### src/rtl/spell_sram_wb_bridge_pkg.sv
// Shared constants for the spell SRAM bridge: FSM state encodings and OpenRAM geometry.
// Imported by the bridge; the state enum takes its values from the 3-bit constants.
package spell_sram_wb_bridge_pkg;

  localparam int SramAddrWidth = 8;
  localparam int SramDataWidth = 32;
  localparam int SramMaskWidth = SramDataWidth / 8;

  localparam logic [2:0] SramStIdle   = 3'd0;
  localparam logic [2:0] SramStAccess = 3'd1;
  localparam logic [2:0] SramStWait   = 3'd2;
  localparam logic [2:0] SramStAck    = 3'd3;
  localparam logic [2:0] SramStTurn   = 3'd4;

  typedef enum logic [2:0] {
    ST_IDLE   = SramStIdle,
    ST_ACCESS = SramStAccess,
    ST_WAIT   = SramStWait,
    ST_ACK    = SramStAck,
    ST_TURN   = SramStTurn
  } sram_state_e;

endpackage

### src/rtl/spell_sram_wb_bridge.sv
// Wishbone-classic slave to OpenRAM port 0; write ack at +2, read ack at +2+READ_LATENCY.
// No backpressure beyond classic handshake: one transfer per (ack cycle + 2), a TURN idle cycle after every ack.
module spell_sram_wb_bridge
  import spell_sram_wb_bridge_pkg::*;
#(
  parameter int ADDR_WIDTH   = SramAddrWidth,
  parameter int DATA_WIDTH   = SramDataWidth,
  parameter int READ_LATENCY = 1
) (
  input  logic                    clock,
  input  logic                    reset,
  input  logic                    wb_cyc_i,
  input  logic                    wb_stb_i,
  input  logic                    wb_we_i,
  input  logic [DATA_WIDTH/8-1:0] wb_sel_i,
  input  logic [ADDR_WIDTH-1:0]   wb_adr_i,
  input  logic [DATA_WIDTH-1:0]   wb_dat_i,
  output logic [DATA_WIDTH-1:0]   wb_dat_o,
  output logic                    wb_ack_o,
  output logic                    ram_csb0,
  output logic                    ram_web0,
  output logic [DATA_WIDTH/8-1:0] ram_wmask0,
  output logic [ADDR_WIDTH-1:0]   ram_addr0,
  output logic [DATA_WIDTH-1:0]   ram_din0,
  input  logic [DATA_WIDTH-1:0]   ram_dout0
);

  localparam int         MaskWidth = DATA_WIDTH / 8;
  localparam logic [1:0] LatInit   = 2'(READ_LATENCY - 1);

  sram_state_e           state, state_nxt;
  logic [1:0]            lat_cnt, lat_cnt_nxt;
  logic                  we_q, we_nxt;
  logic                  req;
  logic                  csb_nxt, web_nxt, ack_nxt;
  logic [MaskWidth-1:0]  wmask_nxt;
  logic [ADDR_WIDTH-1:0] addr_nxt;
  logic [DATA_WIDTH-1:0] din_nxt, dat_nxt;

  assign req = wb_cyc_i & wb_stb_i;

  always_ff @(posedge clock) begin
    if (reset) begin
      state      <= ST_IDLE;
      lat_cnt    <= '0;
      we_q       <= 1'b0;
      ram_csb0   <= 1'b1;
      ram_web0   <= 1'b1;
      ram_wmask0 <= '0;
      ram_addr0  <= '0;
      ram_din0   <= '0;
      wb_ack_o   <= 1'b0;
      wb_dat_o   <= '0;
    end else begin
      state      <= state_nxt;
      lat_cnt    <= lat_cnt_nxt;
      we_q       <= we_nxt;
      ram_csb0   <= csb_nxt;
      ram_web0   <= web_nxt;
      ram_wmask0 <= wmask_nxt;
      ram_addr0  <= addr_nxt;
      ram_din0   <= din_nxt;
      wb_ack_o   <= ack_nxt;
      wb_dat_o   <= dat_nxt;
    end
  end

  // Address/data/mask registers double as the request latch; only csb/web return to idle.
  always_comb begin
    state_nxt   = state;
    lat_cnt_nxt = lat_cnt;
    we_nxt      = we_q;
    csb_nxt     = 1'b1;
    web_nxt     = 1'b1;
    wmask_nxt   = ram_wmask0;
    addr_nxt    = ram_addr0;
    din_nxt     = ram_din0;
    ack_nxt     = 1'b0;
    dat_nxt     = wb_dat_o;
    case (state)
      ST_IDLE: begin
        if (req) begin
          we_nxt    = wb_we_i;
          csb_nxt   = 1'b0;
          web_nxt   = ~wb_we_i;
          addr_nxt  = wb_adr_i;
          din_nxt   = wb_dat_i;
          wmask_nxt = wb_we_i ? wb_sel_i : '0;
          state_nxt = ST_ACCESS;
        end
      end
      ST_ACCESS: begin
        if (!wb_cyc_i) begin
          state_nxt = ST_TURN;
        end else if (we_q) begin
          ack_nxt   = 1'b1;
          state_nxt = ST_ACK;
        end else begin
          lat_cnt_nxt = LatInit;
          state_nxt   = ST_WAIT;
        end
      end
      ST_WAIT: begin
        // An abort lets the RAM read finish but drops its data.
        if (!wb_cyc_i) begin
          state_nxt = ST_TURN;
        end else if (lat_cnt == 2'd0) begin
          dat_nxt   = ram_dout0;
          ack_nxt   = 1'b1;
          state_nxt = ST_ACK;
        end else begin
          lat_cnt_nxt = lat_cnt - 2'd1;
        end
      end
      ST_ACK:  state_nxt = ST_TURN;
      ST_TURN: state_nxt = ST_IDLE;
      default: state_nxt = ST_IDLE;
    endcase
  end

endmodule

### config.mk
export PLATFORM = asap7
export DESIGN_NAME = spell_sram_wb_bridge
export DESIGN_NICKNAME = d
export VERILOG_FILES = /design/src/rtl/spell_sram_wb_bridge_pkg.sv /design/src/rtl/spell_sram_wb_bridge.sv
export SDC_FILE = /design/constraint.sdc
export NUM_CORES = 1
export LEC_CHECK = 0
export BUFFER_PORTS_ARGS = -buffer_cell BUFx2_ASAP7_75t_R
export CORE_AREA = 1.2 1.2 12 12.2
export CORNER = WC
export CTS_CLUSTER_DIAMETER = 30
export DETAILED_ROUTE_END_ITERATION = 10
export DIE_AREA = 0 0 13.2 13.4
export PLACE_DENSITY = 0.85
export SYNTH_ARGS = -nofsm -noshare
export SYNTH_HDL_FRONTEND = slang
export SYNTH_SLANG_ARGS = --single-unit
### constraint.sdc
# times in ps, capacitances in fF
create_clock -name clock -period 520 [get_ports clock]
set_clock_uncertainty 15 [all_clocks]
set_input_delay 78 -clock clock [delete_from_list [all_inputs] [get_ports clock]]
set_output_delay 78 -clock clock [all_outputs]
set_load 0.5 [all_outputs]
### asap7_excerpts/config.mk
# From asap7/config.mk (excerpt)
# The design's config.mk overrides what is set with ?=.
export DONT_USE_CELLS          = *x1p*_ASAP7* *xp*_ASAP7*
export DONT_USE_CELLS          += SDF* ICG*
export IO_PLACER_H             ?= M4
export IO_PLACER_V             ?= M5
export MIN_ROUTING_LAYER       ?= M2
export MIN_CLK_ROUTING_LAYER   ?= M4
export MAX_ROUTING_LAYER       ?= M7
### asap7_excerpts/tech.lef
# From asap7/lef/asap7_tech_1x_201209.lef (excerpt)
LAYER M1
  TYPE ROUTING ;
  DIRECTION VERTICAL ;
  PITCH 0.036 ;
  WIDTH 0.018 ;
END M1
LAYER M2
  TYPE ROUTING ;
  DIRECTION HORIZONTAL ;
  WIDTH 0.018 ;
  PITCH 0.045 0.036 ;
END M2
LAYER M3
  TYPE ROUTING ;
  DIRECTION VERTICAL ;
  PITCH 0.036 ;
  WIDTH 0.018 ;
END M3
LAYER M4
  TYPE ROUTING ;
  DIRECTION HORIZONTAL ;
  PITCH 0.048 ;
  WIDTH 0.024 ;
END M4
LAYER M5
  TYPE ROUTING ;
  DIRECTION VERTICAL ;
  PITCH 0.048 ;
  WIDTH 0.024 ;
END M5
LAYER M6
  TYPE ROUTING ;
  DIRECTION HORIZONTAL ;
  PITCH 0.064 ;
  WIDTH 0.032 ;
END M6
LAYER M7
  TYPE ROUTING ;
  DIRECTION VERTICAL ;
  PITCH 0.064 ;
  WIDTH 0.032 ;
  TYPE ROUTING ;
  DIRECTION VERTICAL ;
END M7
# From asap7/lef/asap7sc7p5t_28_R_1x_220121a.lef (excerpt)
SITE asap7sc7p5t
  CLASS CORE ;
  SIZE 0.054 BY 0.270 ;
END asap7sc7p5t
### asap7_excerpts/setRC.tcl
# From asap7/setRC.tcl (excerpt)
# Resistance in kohm and capacitance in fF, per um of wire. Final timing uses extracted values instead.
set_layer_rc -layer M2 -resistance 4.62311E-02 -capacitance 1.84542E-01
set_layer_rc -layer M3 -resistance 3.63251E-02 -capacitance 1.53955E-01
set_layer_rc -layer M4 -resistance 2.03083E-02 -capacitance 1.89434E-01
set_layer_rc -layer M5 -resistance 1.93005E-02 -capacitance 1.71593E-01
set_layer_rc -layer M6 -resistance 1.18619E-02 -capacitance 1.76146E-01
set_layer_rc -layer M7 -resistance 1.25311E-02 -capacitance 1.47030E-01
set_wire_rc -signal -resistance 3.23151E-02 -capacitance 1.73323E-01
set_wire_rc -clock -resistance 5.13971E-02 -capacitance 1.44549E-01
### asap7_excerpts/cells.lib
/* An excerpt, not the whole library; the values are those that the flow read. It holds, for a
   selection of cell families, the type with the most instances after synthesis of the first run. It
   also covers part of the worst setup path after layout of the first run. Some of that path's arcs
   have their delay table, with only the index points near the path's slews and loads. Where several
   tables fit an arc's edges, the slowest sets its delay; tables that set no delay on this path are
   left out. Units and nominal conditions, the same in each file, are given once. Everything else is
   left out. */
/* asap7/lib/NLDM/asap7sc7p5t_AO_RVT_SS_nldm_211120.lib.gz */
library (asap7sc7p5t_AO_RVT_SS_nldm_211120) {
  delay_model : table_lookup;
  capacitive_load_unit (1,ff);
  leakage_power_unit : "1pW";
  time_unit : "1ps";
  voltage_unit : "1V";
  input_threshold_pct_fall : 50;
  input_threshold_pct_rise : 50;
  nom_temperature : 100;
  nom_voltage : 0.63;
  output_threshold_pct_fall : 50;
  output_threshold_pct_rise : 50;
  slew_lower_threshold_pct_fall : 10;
  slew_lower_threshold_pct_rise : 10;
  slew_upper_threshold_pct_fall : 90;
  slew_upper_threshold_pct_rise : 90;
  operating_conditions (PVT_0P63V_100C) {
    process : 1;
    temperature : 100;
    voltage : 0.63;
  }
  cell (AO22x2_ASAP7_75t_R) {
    area : 0.1458;
    leakage_power () {
      value : 2634.74;
    }
    pin (Y) {
      direction : output;
      function : "(A1 * A2) + (B1 * B2)";
    }
    pin (A1) {
      direction : input;
      capacitance : 0.470834;
    }
    pin (A2) {
      direction : input;
      capacitance : 0.516788;
    }
    pin (B1) {
      direction : input;
      capacitance : 0.504317;
    }
    pin (B2) {
      direction : input;
      capacitance : 0.543511;
    }
  }
}
/* asap7/lib/NLDM/asap7sc7p5t_INVBUF_RVT_SS_nldm_220122.lib.gz */
library (asap7sc7p5t_INVBUF_RVT_SS_nldm_211120) {
  lu_table_template (delay_template_7x7_x1) {
    variable_1 : input_net_transition;
    variable_2 : total_output_net_capacitance;
  }
  cell (BUFx3_ASAP7_75t_R) {
    area : 0.08748;
    leakage_power () {
      value : 2828.85;
    }
    pin (Y) {
      direction : output;
      function : "A";
    }
    pin (A) {
      direction : input;
      capacitance : 0.587707;
    }
  }
  cell (BUFx5_ASAP7_75t_R) {
    area : 0.11664;
    pin (Y) {
      direction : output;
      function : "A";
      timing () {
        related_pin : "A";
        timing_sense : positive_unate;
        timing_type : combinational;
        cell_fall (delay_template_7x7_x1) {
          index_1 ("20, 40");
          index_2 ("23.04, 46.08, 92.16, 184.32");
          values ( \
            "62.7509, 85.7981, 130.853, 220.517", \
            "70.1283, 93.1997, 138.243, 227.881" \
          );
        }
      }
    }
    pin (A) {
      direction : input;
      capacitance : 0.587514;
    }
  }
  cell (INVx1_ASAP7_75t_R) {
    area : 0.04374;
    leakage_power () {
      value : 707.158;
    }
    pin (Y) {
      direction : output;
      function : "!A";
    }
    pin (A) {
      direction : input;
      capacitance : 0.578766;
    }
  }
}
/* asap7/lib/NLDM/asap7sc7p5t_OA_RVT_SS_nldm_211120.lib.gz */
library (asap7sc7p5t_OA_RVT_SS_nldm_211120) {
  lu_table_template (delay_template_7x7_x1) {
    variable_1 : input_net_transition;
    variable_2 : total_output_net_capacitance;
  }
  cell (OA211x2_ASAP7_75t_R) {
    area : 0.11664;
    pin (Y) {
      direction : output;
      function : "(A1 * B * C) + (A2 * B * C)";
      timing () {
        related_pin : "B";
        timing_sense : positive_unate;
        timing_type : combinational;
        when : "(A1 * !A2 * C)";
        cell_rise (delay_template_7x7_x1) {
          index_1 ("20, 40, 80, 160");
          index_2 ("1.44, 2.88");
          values ( \
            "42.9015, 49.4173", \
            "48.0849, 54.5806", \
            "56.939, 63.5229", \
            "69.511, 76.3504" \
          );
        }
      }
    }
    pin (A1) {
      direction : input;
      capacitance : 0.452518;
    }
    pin (A2) {
      direction : input;
      capacitance : 0.481403;
    }
    pin (B) {
      direction : input;
      capacitance : 0.364942;
    }
    pin (C) {
      direction : input;
      capacitance : 0.375156;
    }
  }
}
/* asap7/lib/NLDM/asap7sc7p5t_SEQ_RVT_SS_nldm_220123.lib */
library (asap7sc7p5t_SEQ_RVT_SS_nldm_220123) {
  lu_table_template (delay_template_7x7) {
    variable_1 : input_net_transition;
    variable_2 : total_output_net_capacitance;
  }
  cell (DFFHQNx1_ASAP7_75t_R) {
    area : 0.2916;
    leakage_power () {
      value : 3148.24;
    }
    pin (QN) {
      direction : output;
      function : "IQN";
      timing () {
        related_pin : "CLK";
        timing_sense : non_unate;
        timing_type : rising_edge;
        cell_rise (delay_template_7x7) {
          index_1 ("20, 40, 80");
          index_2 ("2.88, 5.76, 11.52, 23.04");
          values ( \
            "94.5251, 115.641, 153.635, 227.579", \
            "101.323, 122.435, 160.434, 234.392", \
            "111.686, 132.8, 170.79, 244.732" \
          );
        }
      }
    }
    pin (CLK) {
      direction : input;
      capacitance : 0.446638;
    }
    pin (D) {
      direction : input;
      capacitance : 0.524726;
    }
    ff (IQN,IQNN) {
      clocked_on : "CLK";
      next_state : "!D";
    }
  }
}
/* asap7/lib/NLDM/asap7sc7p5t_SIMPLE_RVT_SS_nldm_211120.lib.gz */
library (asap7sc7p5t_SIMPLE_RVT_SS_nldm_211120) {
  lu_table_template (delay_template_7x7_x1) {
    variable_1 : input_net_transition;
    variable_2 : total_output_net_capacitance;
  }
  cell (NAND2x2_ASAP7_75t_R) {
    area : 0.1458;
    pin (Y) {
      direction : output;
      function : "(!A) + (!B)";
      timing () {
        related_pin : "A";
        timing_sense : negative_unate;
        timing_type : combinational;
        cell_fall (delay_template_7x7_x1) {
          index_1 ("80, 160");
          index_2 ("1.44, 2.88");
          values ( \
            "22.9801, 28.4405", \
            "28.4768, 36.2858" \
          );
        }
      }
    }
    pin (A) {
      direction : input;
      capacitance : 1.79122;
    }
    pin (B) {
      direction : input;
      capacitance : 1.91095;
    }
  }
  cell (OR4x1_ASAP7_75t_R) {
    area : 0.10206;
    pin (Y) {
      direction : output;
      function : "(A) + (B) + (C) + (D)";
      timing () {
        related_pin : "C";
        timing_sense : positive_unate;
        timing_type : combinational;
        cell_fall (delay_template_7x7_x1) {
          index_1 ("20, 40, 80");
          index_2 ("0.72, 1.44, 2.88");
          values ( \
            "58.7006, 65.0076, 75.1061", \
            "62.1578, 68.4598, 78.5703", \
            "68.5641, 74.97, 85.1382" \
          );
        }
      }
    }
    pin (A) {
      direction : input;
      capacitance : 0.553988;
    }
    pin (B) {
      direction : input;
      capacitance : 0.50988;
    }
    pin (C) {
      direction : input;
      capacitance : 0.505853;
    }
    pin (D) {
      direction : input;
      capacitance : 0.524946;
    }
  }
}
# Word-level counts from Yosys, hierarchy flattened
# Cells that the tools add are included.
# classes
add_sub_neg,1
eq_ne,9
bitwise_logic,4
reduce_logical,9
muxes,18
# op_table
op,n
$mux 3,4
$pmux 3 s4,1
$ne 2x2->1 const B,5
$mux 2,4
$eq 3x2->1 const B,2
$mux 1,6
$reduce_and 5->1,1
$mux 4,1
$pmux 2 s2,1
$reduce_and 2->1,2
$eq 3x1->1 const B,1
$logic_not 3->1,1
$ne 3x3->1 const B,1
$not 1->1,3
$reduce_and 3->1,1
$reduce_or 3->1,1
$logic_not 2->1,1
$pmux 1 s2,1
$reduce_bool 2->1,1
$reduce_or 2->1,1
$sub 2x1->2 const B,1
$and 1x1->1,1
# totals
output_inout_bits,79
input_bits,81
ff_bits,85
wordCells,51

# Logic depth before layout (Yosys ltp)
# Gate-level depths: netlist of the first run.
# logic_depth
word_depth,4
ltp_mapped,8

# Least setup slack after synthesis of the first run
# No wires, ideal clock.
# synth_path
path_type,register -> register
start,register state[2]
end,register wb_dat_o[1]
setup_time_ps,27.3
period_less_slack_ps,380.4
path_stages_with_launch,9
n_path_buf,4
setup_slack_ps,139.6
required_ps,477.7
t_arrival_ps,338.1
path_cell_list,DFFHQNx1 BUFx6f NAND2x2 OR4x1 BUFx6f BUFx12f NAND2x1 OA211x2 BUFx3
# synth_between
elab_chain_len,2
# synth_lines
item,line,text
start: declaration,spell_sram_wb_bridge.sv:31,"sram_state_e state, state_nxt;"
start signal: assignment,spell_sram_wb_bridge.sv:55,state <= state_nxt;
$eq 3x2->1,spell_sram_wb_bridge.sv:80,case (state)
$reduce_and 3->1 (no line),--,
end signal: assignment,spell_sram_wb_bridge.sv:64,wb_dat_o <= dat_nxt;
end: declaration,spell_sram_wb_bridge.sv:18,"output logic [DATA_WIDTH-1:0] wb_dat_o,"
# No other way between the ends.
# A chain may end at the register's enable or synchronous reset.

# Final worst setup path of the first run
# layout_path
start,register state[2]
end,register wb_dat_o[3]
# Same word-level chain as after synthesis.

# Cells and area after synthesis of the first run, for the excerpt's cell types
# synth_cell_usage
lib_cell,n,area_um2
INVx1,88,3.849
DFFHQNx1,85,24.786
AO22x2,38,5.540
BUFx3,38,3.324
OA211x2,32,3.732
NAND2x2,1,0.146
OR4x1,1,0.102
other types (20),91,9.492
all cells,374,50.972

# Worst setup path after layout of the first run, arc by arc
# Loads are pin plus wire capacitance. Wire resistance can move a delay away from a plain table lookup.
# layout_launch
path_type,register -> register
launch_clk_at_ps,93.6
# layout_arcs
lib_cell,arc,edges,input_wire_delay_ps,input_transition_ps,load_fF,cell_delay_ps,out_arrival_ps
DFFHQNx1,CLK -> QN,rise -> rise,0.0,40.6,7.16,131.5,225.1
NAND2x2,A -> Y,rise -> fall,0.8,120.1,2.51,30.5,256.4
OR4x1,C -> Y,fall -> fall,0.2,31.8,0.84,61.7,318.4
BUFx5,A -> Y,fall -> fall,0.1,24.5,51.85,78.5,397.0
NAND2x1,B -> Y,fall -> rise,28.1,153.7,0.63,39.0,464.1
OA211x2,B -> Y,rise -> rise,0.1,44.9,0.60,45.4,509.5
# layout_capture
t_arrival_ps,509.6
required_ps,577.1
setup_slack_ps,67.5

==> results by group, run 1 <==
CTS
  – Root Driver: BUFx4
  – Clock Pin Slew Worst Setup and Hold Paths: 44 ps
  – CTS buffer count: 9
  – Worst skew pair latency: 95 ps
  – CTS Sinks: 85
  – TritonCTS clock tree: built
  – H-Tree Depth: 3
  – CTS Buffer Depth: 2

Timing
  – Fin. Hold Viols: 0
  – Final Max Slew Viols: 0
  – Final Setup Violations: 0
  – Fmax: 2.210 GHz
  – Slew HR: 0.3597
  – Crit path time final: 452.5 ps
  – Setup TNS Final: 0 ps
  – Final period utilization: 0.8702
  – Slew at the pin closest to its max-slew limit: 204.9 ps
  – PnR worst setup slack: 67.51 ps
  – RSZ-0062 raised after global routing: false

Synth
  – Yosys reg bits: 85
  – Synth Area per Inst: 0.1363 µm²
  – Post-synth top cells: 88 x INVx1, 85 x DFFHQNx1, 38 x AO22x2, 38 x BUFx3, 36 x NAND2x1
  – Synth Cell Area: 50.97 µm²
  – Post-synth ARST share: 0
  – Post-synth net total: 455
  – Most frequent cell after synthesis: INVx1
  – Sequential area share after synthesis: 0.4863
  – Synth top area cells: DFFHQNx1 49%, AO22x2 11%, INVx1 7.6%
  – Yosys top cell area share: 0.4863
  – Distinct cell type count after synthesis: 27
  – Yosys top cell by area: DFFHQNx1
  – Primary FF master, synth: DFFHQNx1
  – Synth warnings: 1
  – Cell count after synthesis: 374

Drt
  – Wirelength, routed: 1099 µm
  – Vias: 3674
  – WL M3: 475 µm
  – Wl on M2: 409 µm
  – 1st-pass router iterations: 2
  – DRT antenna net count: 0
  – Top layer in use: M5
  – Vias per inst: 5.926
  – Drt first-iter violations: 47
  – Wirelength per Cell: 1.773 µm
  – Post-route DRC: 0
  – Routed wl M4: 120 µm

Worst setup path
  – Critical Path Max Stage Delay: 131 ps
  – Register-to-register setup slack: 68 ps
  – CP Capture Type: flop
  – Crit Path Class: flop to flop
  – Worst Setup SP: state[2]
  – Worst path slowest cell: DFFHQNx1
  – Reg2Reg Depth: 5
  – CP top delay family: flip-flops
  – Crit-path cells: NAND2x2 > OR4x1 > BUFx5 > NAND2x1 > OA211x2
  – WP buf/inv: 1
  – Critical path arrival: 510 ps
  – FF-to-FF End: wb_dat_o[3]
  – Critical path depth: 5
  – Worst Setup Start Kind: flop
  – CP endpoint: wb_dat_o[3]
  – Data required, critical path: 577 ps
  – Reg-to-Reg Start: state[2]
  – Worst Path Max Fanout: 64

Min path
  – WHS Path Cells: 2
  – HP Class: primary input to flop

GRT
  – First-pass GRT wire length: 1735 µm
  – Grt total ovfl: 0
  – Total track usage: 0.07555
  – Vias in the first global route: 3712
  – Largest net degree at the start of global routing: 65

Final layout
  – Area growth from synthesis to layout: 28.03%
  – ANT cells: 0
  – Share of cells above drive strength 1: 0.5630
  – Final net count: 616

Placed design
  – DP Worst Slack: 81.53 ps
  – Buffers on Ports: 159
  – Dpl hpwl: 800.8 µm
  – Placer Congestion: 0.5296

Die
  – Die Ht: 13.40 µm
  – Die W: 13.20 µm
  – Die area: 176.9 µm²
  – Initial Util: 0.4392
  – Io pins: 160
  – Placeable Area: 116.1 µm²
  – Rows: 40

Job
  – Max_cap viols: 0

Power and ir drop
  – Lkg Pwr: 877.3 nW
  – VDD IR max: 0.002889 V
  – Internal power: 0.2361 mW
  – Switching power: 0.08115 mW
  – Sw frac: 0.2551
  – Seq pwr share: 0.528
  – Comb power frac: 0.148
  – Clock group share of total power: 0.324
  – PwrDens: 4874 nW/µm²

Status
  – Status: completed
metrics by stage:
| step | area (µm²) | std cells | hold WS, ps | power, mW | utilization |
|---|---|---|---|---|---|
| 2_1_floorplan | 50.97 | 374 | 56.00 | 0.2039 | - |
| 3_3_place_gp | 59.41 | 559 | 77.15 | 0.2159 | 0.5119 |
| 3_5_place_dp | 59.41 | 559 | 76.83 | 0.2168 | 0.5119 |
| 4_1_cts | 65.26 | 620 | 9.262 | 0.3194 | 0.5623 |
| 5_1_grt | 65.26 | 620 | 2.157 | 0.3274 | 0.5623 |
| 6_report | 65.26 | 620 | 11.70 | 0.3181 | 0.5623 |
routing by layer:
metal | vias to the layer above | GRT usage
M7 | - | 0
M6 | 0 | 0
M5 | 0 | 0.04616
M4 | 99 | 0.03511
M3 | 269 | 0.1384
M2 | 1814 | 0.1544
M1 | 1492 | -
logic make-up after synthesis:
logic type,Yosys count,share of synthesized area
adder cells (fa/ha/maj),1,0.002574
AO/OA/AOI/OAI,86,0.2203
AND/OR/NAND/NOR,54,0.09640
XOR/XNOR,1,0.003146
buffers and inverters,147,0.1914
flip-flops,85,0.4863
sequential cells by signal, indices dropped and copies added (netlist names):
register and count:
lat_cnt 2, ram_addr0 8, ram_csb0 1, ram_din0 32
ram_web0 1, ram_wmask0 4, state 3, wb_ack_o 1
wb_dat_o 32, we_q 1
power groups by stage:
| stage | logic, mW | registers, mW | clock network (mW) |
|---|---|---|---|
| 6_report | 0.0470 | 0.168 | 0.103 |
| 5_1_grt | 0.0496 | 0.168 | 0.110 |
| 4_1_cts | 0.0470 | 0.168 | 0.105 |
| 3_5_place_dp | 0.0422 | 0.175 | 0 |
| 3_3_place_gp | 0.0415 | 0.174 | 0 |
| 2_1_floorplan | 0.0308 | 0.173 | 0 |
worst min-delay path by stage:
| stage | start | to | slack [ps] |
|---|---|---|---|
| floorplan | reset | lat_cnt[0] | 56 |
| global placement | lat_cnt[1] | lat_cnt[1] | 77 |
| global route | ram_dout0[15] | wb_dat_o[15] | 2 |
| CTS | ram_dout0[16] | wb_dat_o[16] | 9 |
| detailed placement | lat_cnt[1] | lat_cnt[1] | 77 |
| finish | ram_dout0[31] | wb_dat_o[31] | 12 |
cell type report:
class / count / area [µm²]
Tap cell: 80 / 2.333
Sequential cell: 85 / 24.79
Multi-Input combinational cell: 142 / 16.43
Fill cell: 529 / 50.80
Inverter: 88 / 3.849
Timing Repair Buffer: 209 / 15.29
Clock inverter: 6 / 1.210
Clock buffer: 10 / 1.356
layout by cell type, fill, tap and decap left out, drive strengths merged, types with 2 or more instances in the layout:
cell / n
OA21: 4
AND5: 2
OR3: 2
OA211: 32
AND4: 2
INV: 91
AND3: 5
NOR2: 2
DFFHQN: 85
BUF: 219
NAND2: 37
AO21: 2
AND2: 2
AO32: 4
AO22: 40
AOI211: 3
CKINVDC: 3
timing repair:
item                      CTS  global route
hold buffers               45             0
setup buffers               0             0
hold endpoints to repair   46             0
gates resized for setup     0             0
worst reg2reg max path, stage by stage (launching register included):
cell and delay (ps):
DFFHQNx1 131, NAND2x2 31, OR4x1 62, BUFx5 79, NAND2x1 67, OA211x2 45
Power figures use the tool's default switching activity.
==> run 2: changes to the inputs <==
CTS_BUF_LIST = BUFx4_ASAP7_75t_R   (was default)
PLACE_DENSITY = 0.75   (was 0.85)
==> results by group, run 2 (same netlist as run 1, synthesis figures left out) <==
Power and ir drop
  – Internal power: 0.2195 mW (-7.0%)
  – Switching power: 0.07608 mW (-6.2%)
  – Seq pwr share: 0.567 (+0.039)
  – Comb power frac: 0.158 (+0.010)
  – Clock group share of total power: 0.276 (-0.048)
  – Lkg Pwr: 865.6 nW (-1.3%)
  – PwrDens: 4629 nW/µm² (-5.0%)
  – Sw frac: 0.2566 (+0.001498)
  – VDD IR max: 0.003010 V (+4.2%)

Die
  – Placeable Area: 116.1 µm² (unchanged)
  – Initial Util: 0.4392 (unchanged)
  – Die Ht: 13.40 µm (unchanged)
  – Die W: 13.20 µm (unchanged)
  – Rows: 40 (unchanged)
  – Io pins: 160 (unchanged)
  – Die area: 176.9 µm² (unchanged)

Worst setup path
  – Crit-path cells: AND4x1 > NAND2x1 > AND2x2 > AO22x2
  – Worst Setup SP: state[0]
  – Critical path arrival: 507 ps (-2 ps)
  – Critical Path Max Stage Delay: 127 ps (-5 ps)
  – Worst path slowest cell: DFFHQNx1
  – Crit Path Class: flop to flop
  – Reg-to-Reg Start: state[0]
  – CP Capture Type: flop
  – Worst Path Max Fanout: 40 (-38%)
  – Data required, critical path: 577 ps (about the same)
  – Worst Setup Start Kind: flop

CTS
  – Worst skew pair latency: 93 ps (-2 ps)
  – Root Driver: BUFx4
  – Resized cells post-CTS: 0 (unchanged)
  – CTS Sinks: 85 (unchanged)
  – CTS buffer count: 9 (unchanged)
  – TritonCTS clock tree: built
  – H-Tree Depth: 3 (unchanged)
  – Clock Pin Slew Worst Setup and Hold Paths: 41 ps (-3 ps)
  – CTS Buffer Depth: 2 (unchanged)

Placed design
  – Dpl hpwl: 789.5 µm (-1.4%)
  – Placed cell areas: 59.37 µm² (about the same)
  – Placer Congestion: 0.5392 (+1.8%)
  – Cells after DPL: 558 (-0.18%)
  – Buffers on Ports: 159 (unchanged)

Timing
  – Final Setup Violations: 0 (unchanged)
  – Fin. Hold Viols: 0 (unchanged)
  – Setup TNS Final: 0 ps (unchanged)
  – Slew at the pin closest to its max-slew limit: 211.6 ps (+6.673 ps)
  – Worst hold margin: 13.16 ps (+1.462 ps)
  – Crit path time final: 450.2 ps (-2.265 ps)
  – Slew HR: 0.3389 (-0.02085)
  – Final period utilization: 0.8658 (-0.004356)
  – Fmax: 2.221 GHz (+0.50%)
  – Final Max Slew Viols: 0 (unchanged)
  – RSZ-0062 raised after global routing: false

Status
  – Status: completed

Drt
  – DRT antenna net count: 0 (unchanged)
  – 1st-pass router iterations: 4 (+2)
  – Wirelength per Cell: 1.777 µm (+0.23%)
  – Wirelength, routed: 1098 µm (about the same)
  – Vias: 3717 (+1.2%)
  – Drt first-iter violations: 69 (+47%)
  – Post-route DRC: 0 (unchanged)
  – Vias per inst: 6.015 (+1.5%)

Final layout
  – Final Non-Filler Cells: 618 (-0.32%)
  – Final net count: 615 (-0.16%)
  – Post-route cell area: 64.05 µm² (-1.9%)
  – Most frequent cells in the layout: 206 x BUFx2, 88 x INVx1, 85 x DFFHQNx1, 38 x AO22x2, 36 x NAND2x1
  – Area growth from synthesis to layout: 25.66%
  – Biggest regs: ram_din0: 32 flops, wb_dat_o: 32 flops, ram_addr0: 8 flops
  – Fill count: 580 (+9.6%)
  – Commonest non-fill, non-tap cell in the layout: BUFx2
  – Share of cells above drive strength 1: 0.5613 (-0.001625)
  – ANT cells: 0 (unchanged)

GRT
  – Total track usage: 0.07508 (-0.0004737)
  – First-pass GRT wire length: 1714 µm (-1.2%)
  – Vias in the first global route: 3609 (-2.8%)
  – Grt total ovfl: 0 (unchanged)
  – Largest net degree at the start of global routing: 65 (unchanged)

Min path
  – Start point of the worst hold path: ram_dout0[10]
  – HP Class: primary input to flop

Job
  – Max_cap viols: 0 (unchanged)
## run 2: power groups by stage
| stage | Combinational, mW | Clock (mW) | Sequential, mW |
|---|---|---|---|
| global route | 0.0493 | 0.0880 | 0.168 |
| floorplan | 0.0308 | 0 | 0.173 |
| global placement | 0.0415 | 0 | 0.174 |
| finish | 0.0467 | 0.0818 | 0.168 |
| CTS | 0.0469 | 0.0834 | 0.168 |
| detailed placement | 0.0421 | 0 | 0.174 |
## run 2: cell type report
cell class	count	area (µm²)	share of cell area
Clock buffer	9	0.9185	0.01434
Clock inverter	6	0.4811	0.007512
Inverter	88	3.849	0.06010
Multi-Input combinational cell	142	16.43	0.2565
Sequential cell	85	24.79	0.3870
Tap cell	80	2.333	0.03642
Timing Repair Buffer	208	15.25	0.2381
## run 2: final timing paths
kind | slack [ps] | end | depth (start not counted)
worst max-delay path | 70 | ram_din0[26] | 4
worst min-delay path | 13 | wb_dat_o[10] | 2
worst max register to register | 70 | ram_din0[26] | 4
worst min register to register | 79 | lat_cnt[1] | 1
## run 2: repair_timing
item,in CTS,in global routing
hold endpoints to repair,46,0
setup buffers,0,0
hold buffers,45,0
setup endpoints to repair,0,0
## run 2: worst max-delay path: cells and delay by family, from the launching register on
kind,cells,cell delay [ps]
DFF,1,127
AOI/OAI and AO/OA,1,61
and+or+nand+nor,3,211
## run 2: layer usage
| layer | GRT usage | wire length (µm) | up-vias |
|---|---|---|---|
| M2 | 0.1543 | 405 | 1874 |
| M4 | 0.02893 | 87 | 120 |
| M6 | 0 | 0 | 0 |
| M5 | 0.05031 | 106 | 0 |
| M7 | 0 | 0 | - |
| M1 | - | - | 1489 |
| M3 | 0.1379 | 498 | 234 |
## run 2: metrics by stage
stage                     total power [mW]  setup WS [ps]  utilization
after global routing                0.3056          55.59       0.5519
after CTS                           0.2983          76.13       0.5519
after floorplan                     0.2039          139.6            -
after global placement              0.2159          85.53       0.5116
after detailed placement            0.2166          76.29       0.5116
final                               0.2965          69.78       0.5519
==> run 3: changes to the inputs <==
ABC_AREA = 1   (was default)
CORE_AREA = 1.2 1.2 12.8 13   (was 1.2 1.2 12 12.2)
DIE_AREA = 0 0 14 14.2   (was 0 0 13.2 13.4)
PLACE_DENSITY = 0.73   (was 0.75)
==> results by group, run 3 <==
Status
  – Status: completed

Worst setup path
  – Reg2Reg Depth: 5 (+1)
  – WP buf/inv: 1 (+1)
  – Worst Setup SP: state[0]
  – Critical Path Max Stage Delay: 120 ps (-7 ps)
  – CP top delay family: flip-flops
  – Worst Path Max Fanout: 46 (+15%)
  – CP endpoint: ram_din0[20]
  – Critical path arrival: 494 ps (-13 ps)
  – Worst path slowest cell: DFFHQNx1
  – Register-to-register setup slack: 77 ps (+7 ps)
  – Worst Setup Start Kind: flop
  – Crit Path Class: flop to flop
  – Critical path depth: 5 (+1)
  – Data required, critical path: 571 ps (-6 ps)
  – Crit-path cells: NAND2x2 > NOR2x2 > BUFx2 > AO21x1 > AOI21x1
  – CP Capture Type: flop
  – FF-to-FF End: ram_din0[20]
  – Reg-to-Reg Start: state[0]

Timing
  – Fin. Hold Viols: 0 (unchanged)
  – Final period utilization: 0.8525 (-0.01328)
  – Slew at the pin closest to its max-slew limit: 253.5 ps (+41.95 ps)
  – Slew HR: 0.2078 (-0.1311)
  – Setup TNS Final: 0 ps (unchanged)
  – Final Setup Violations: 0 (unchanged)
  – Final Max Slew Viols: 0 (unchanged)
  – Crit path time final: 443.3 ps (-6.904 ps)
  – Fmax: 2.256 GHz (+1.6%)
  – RSZ-0062 raised after global routing: false

Placed design
  – Placed cell areas: 69.98 µm² (+18%)
  – Dpl hpwl: 923.5 µm (+17%)
  – Placer Congestion: 0.5434 (+0.78%)
  – Buffers on Ports: 159 (unchanged)
  – Cells after DPL: 711 (+27%)

CTS
  – CTS Buffer Depth: 2 (unchanged)
  – H-Tree Depth: 3 (unchanged)
  – Post-CTS Hold Buffers: 15 (-67%)
  – Post-CTS setup buffers: 0 (unchanged)
  – Worst skew pair latency: 93 ps (about the same)
  – CTS buffer count: 9 (unchanged)
  – Resized cells post-CTS: 0 (unchanged)
  – Root Driver: BUFx4
  – Clock Pin Slew Worst Setup and Hold Paths: 37 ps (-4 ps)
  – CTS Sinks: 85 (unchanged)
  – TritonCTS clock tree: built

Synth
  – Synth Cell Area: 58.79 µm² (+15%)
  – Synth warnings: 1 (unchanged)
  – Most frequent cell after synthesis: INVx1
  – Sequential area share after synthesis: 0.4216 (-0.06464)
  – Primary FF master, synth: DFFHQNx1
  – Post-synth ARST share: 0 (unchanged)
  – Synth Area per Inst: 0.1190 µm² (-13%)
  – Distinct cell type count after synthesis: 24 (-11%)
  – Post-synth net total: 575 (+26%)
  – Cell count after synthesis: 494 (+32%)
  – Yosys top cell area share: 0.4216 (-0.06464)
  – Yosys reg bits: 85 (unchanged)
  – Post-synth top cells: 129 x INVx1, 85 x DFFHQNx1, 81 x AOI21x1, 48 x OR3x1, 45 x AO21x1
  – Yosys top cell by area: DFFHQNx1
  – Synth top area cells: DFFHQNx1 42%, AOI21x1 16%, INVx1 9.6%

Power and ir drop
  – PwrDens: 4314 nW/µm² (-6.8%)
  – Lkg Pwr: 995.8 nW (+15%)
  – VDD IR max: 0.001786 V (-41%)

Die
  – Placeable Area: 134.2 µm² (+16%)
  – Io pins: 160 (unchanged)
  – Die area: 198.8 µm² (+12%)
  – Die W: 14 µm (+6.1%)
  – Rows: 43 (+7.5%)
  – Initial Util: 0.4382 (-0.001029)
  – Die Ht: 14.20 µm (+6.0%)

Final layout
  – Commonest non-fill, non-tap cell in the layout: BUFx2
  – ANT cells: 0 (unchanged)
  – Post-route cell area: 73.63 µm² (+15%)
  – Final net count: 749 (+22%)
  – Area growth from synthesis to layout: 25.25%
  – Share of cells above drive strength 1: 0.3815 (-0.1798)
  – Biggest regs: ram_din0: 32 flops, wb_dat_o: 32 flops, ram_addr0: 8 flops
  – Fill count: 672 (+16%)
  – Most frequent cells in the layout: 193 x BUFx2, 128 x INVx1, 85 x DFFHQNx1, 81 x AOI21x1, 48 x OR3x1
  – Final Non-Filler Cells: 757 (+22%)

GRT
  – Vias in the first global route: 4388 (+22%)
  – First-pass GRT wire length: 1968 µm (+15%)
  – Largest net degree at the start of global routing: 66 (+1.5%)
  – Grt total ovfl: 0 (unchanged)
  – Total track usage: 0.07615 (+0.001071)

Drt
  – Vias: 4538 (+22%)
  – Wirelength per Cell: 1.678 µm (-5.6%)
  – Drt first-iter violations: 91 (+32%)
  – Wirelength, routed: 1270 µm (+16%)
  – DRT antenna net count: 0 (unchanged)
  – Vias per inst: 5.995 (-0.33%)
  – 1st-pass router iterations: 3 (-1)
  – Post-route DRC: 0 (unchanged)

Min path
  – HP Class: primary input to flop
  – WHS Path Cells: 4 (+2)

Job
  – Max_cap viols: 0 (unchanged)
[run 3: cell types whose count changed in the layout (fill, tap and decap cells not counted), sizes merged, moves of 8 or more]
cell   delta
AOI21    +81
OR3      +46
AO21     +43
INV      +40
AO22     -39
OA211    -32
OA21     +28
NAND2    -22
BUF       -8
NOR2      +8
[run 3: worst min path at each step]
stage,startpoint,to,slack (ps)
floorplan,wb_cyc_i,state[2],79
CTS,ram_dout0[28],wb_dat_o[28],0.1
finish,wb_dat_i[9],ram_din0[9],14
global placement,ram_din0[29],ram_din0[29],82
detailed placement,ram_din0[25],ram_din0[25],83
global route,wb_dat_i[2],ram_din0[2],6
[run 3: final cells by class]
| class | instances | area [µm²] | share of cell area |
|---|---|---|---|
| sequential | 85 | 24.79 | 0.3366 |
| tap | 86 | 2.508 | 0.03406 |
| timing repair buffer | 198 | 14.71 | 0.1998 |
| clock inverter | 3 | 0.1895 | 0.002574 |
| clock buffer | 11 | 1.123 | 0.01525 |
| multi-input combinational | 243 | 24.54 | 0.3333 |
| inverter | 131 | 5.774 | 0.07842 |
[run 3: cells by family after synthesis]
| group | count (synthesis) | synth area share |
|---|---|---|
| buffers and inverters | 166 | 0.1610 |
| AND/OR/NAND/NOR | 81 | 0.1260 |
| flip-flops | 85 | 0.4216 |
| AO/OA/AOI/OAI | 162 | 0.2914 |
[run 3: per-stage QoR]
step | utilization | setup WS, ps | total power [mW] | hold slack [ps]
3_3_place_gp | 0.5216 | 96.46 | 0.2417 | 82.47
3_5_place_dp | 0.5216 | 94.44 | 0.2424 | 83.23
5_1_grt | 0.5488 | 63.56 | 0.3283 | 5.743
6_report | 0.5488 | 76.68 | 0.3177 | 13.99
2_1_floorplan | - | 146.0 | 0.2274 | 79.46
4_1_cts | 0.5396 | 86.59 | 0.3181 | 0.1236
[run 3: power breakdown]
part           internal [mW]  switching [mW]
Clock                 0.0311          0.0473
Sequential             0.164         0.00520
Combinational         0.0313          0.0380
[run 3: metal layers]
layer,vias to the layer above,wire [µm],global-route usage
M7,-,0,0
M3,253,577,0.1413
M4,102,107,0.02736
M2,2303,478,0.1617
M1,1880,-,-
M6,0,0,0
M5,0,107,0.04576
[run 3: worst min-delay path: stages]
cell	delay [ps]
BUFx2	23
INVx1	10
OR3x1	22
AOI21x1	13
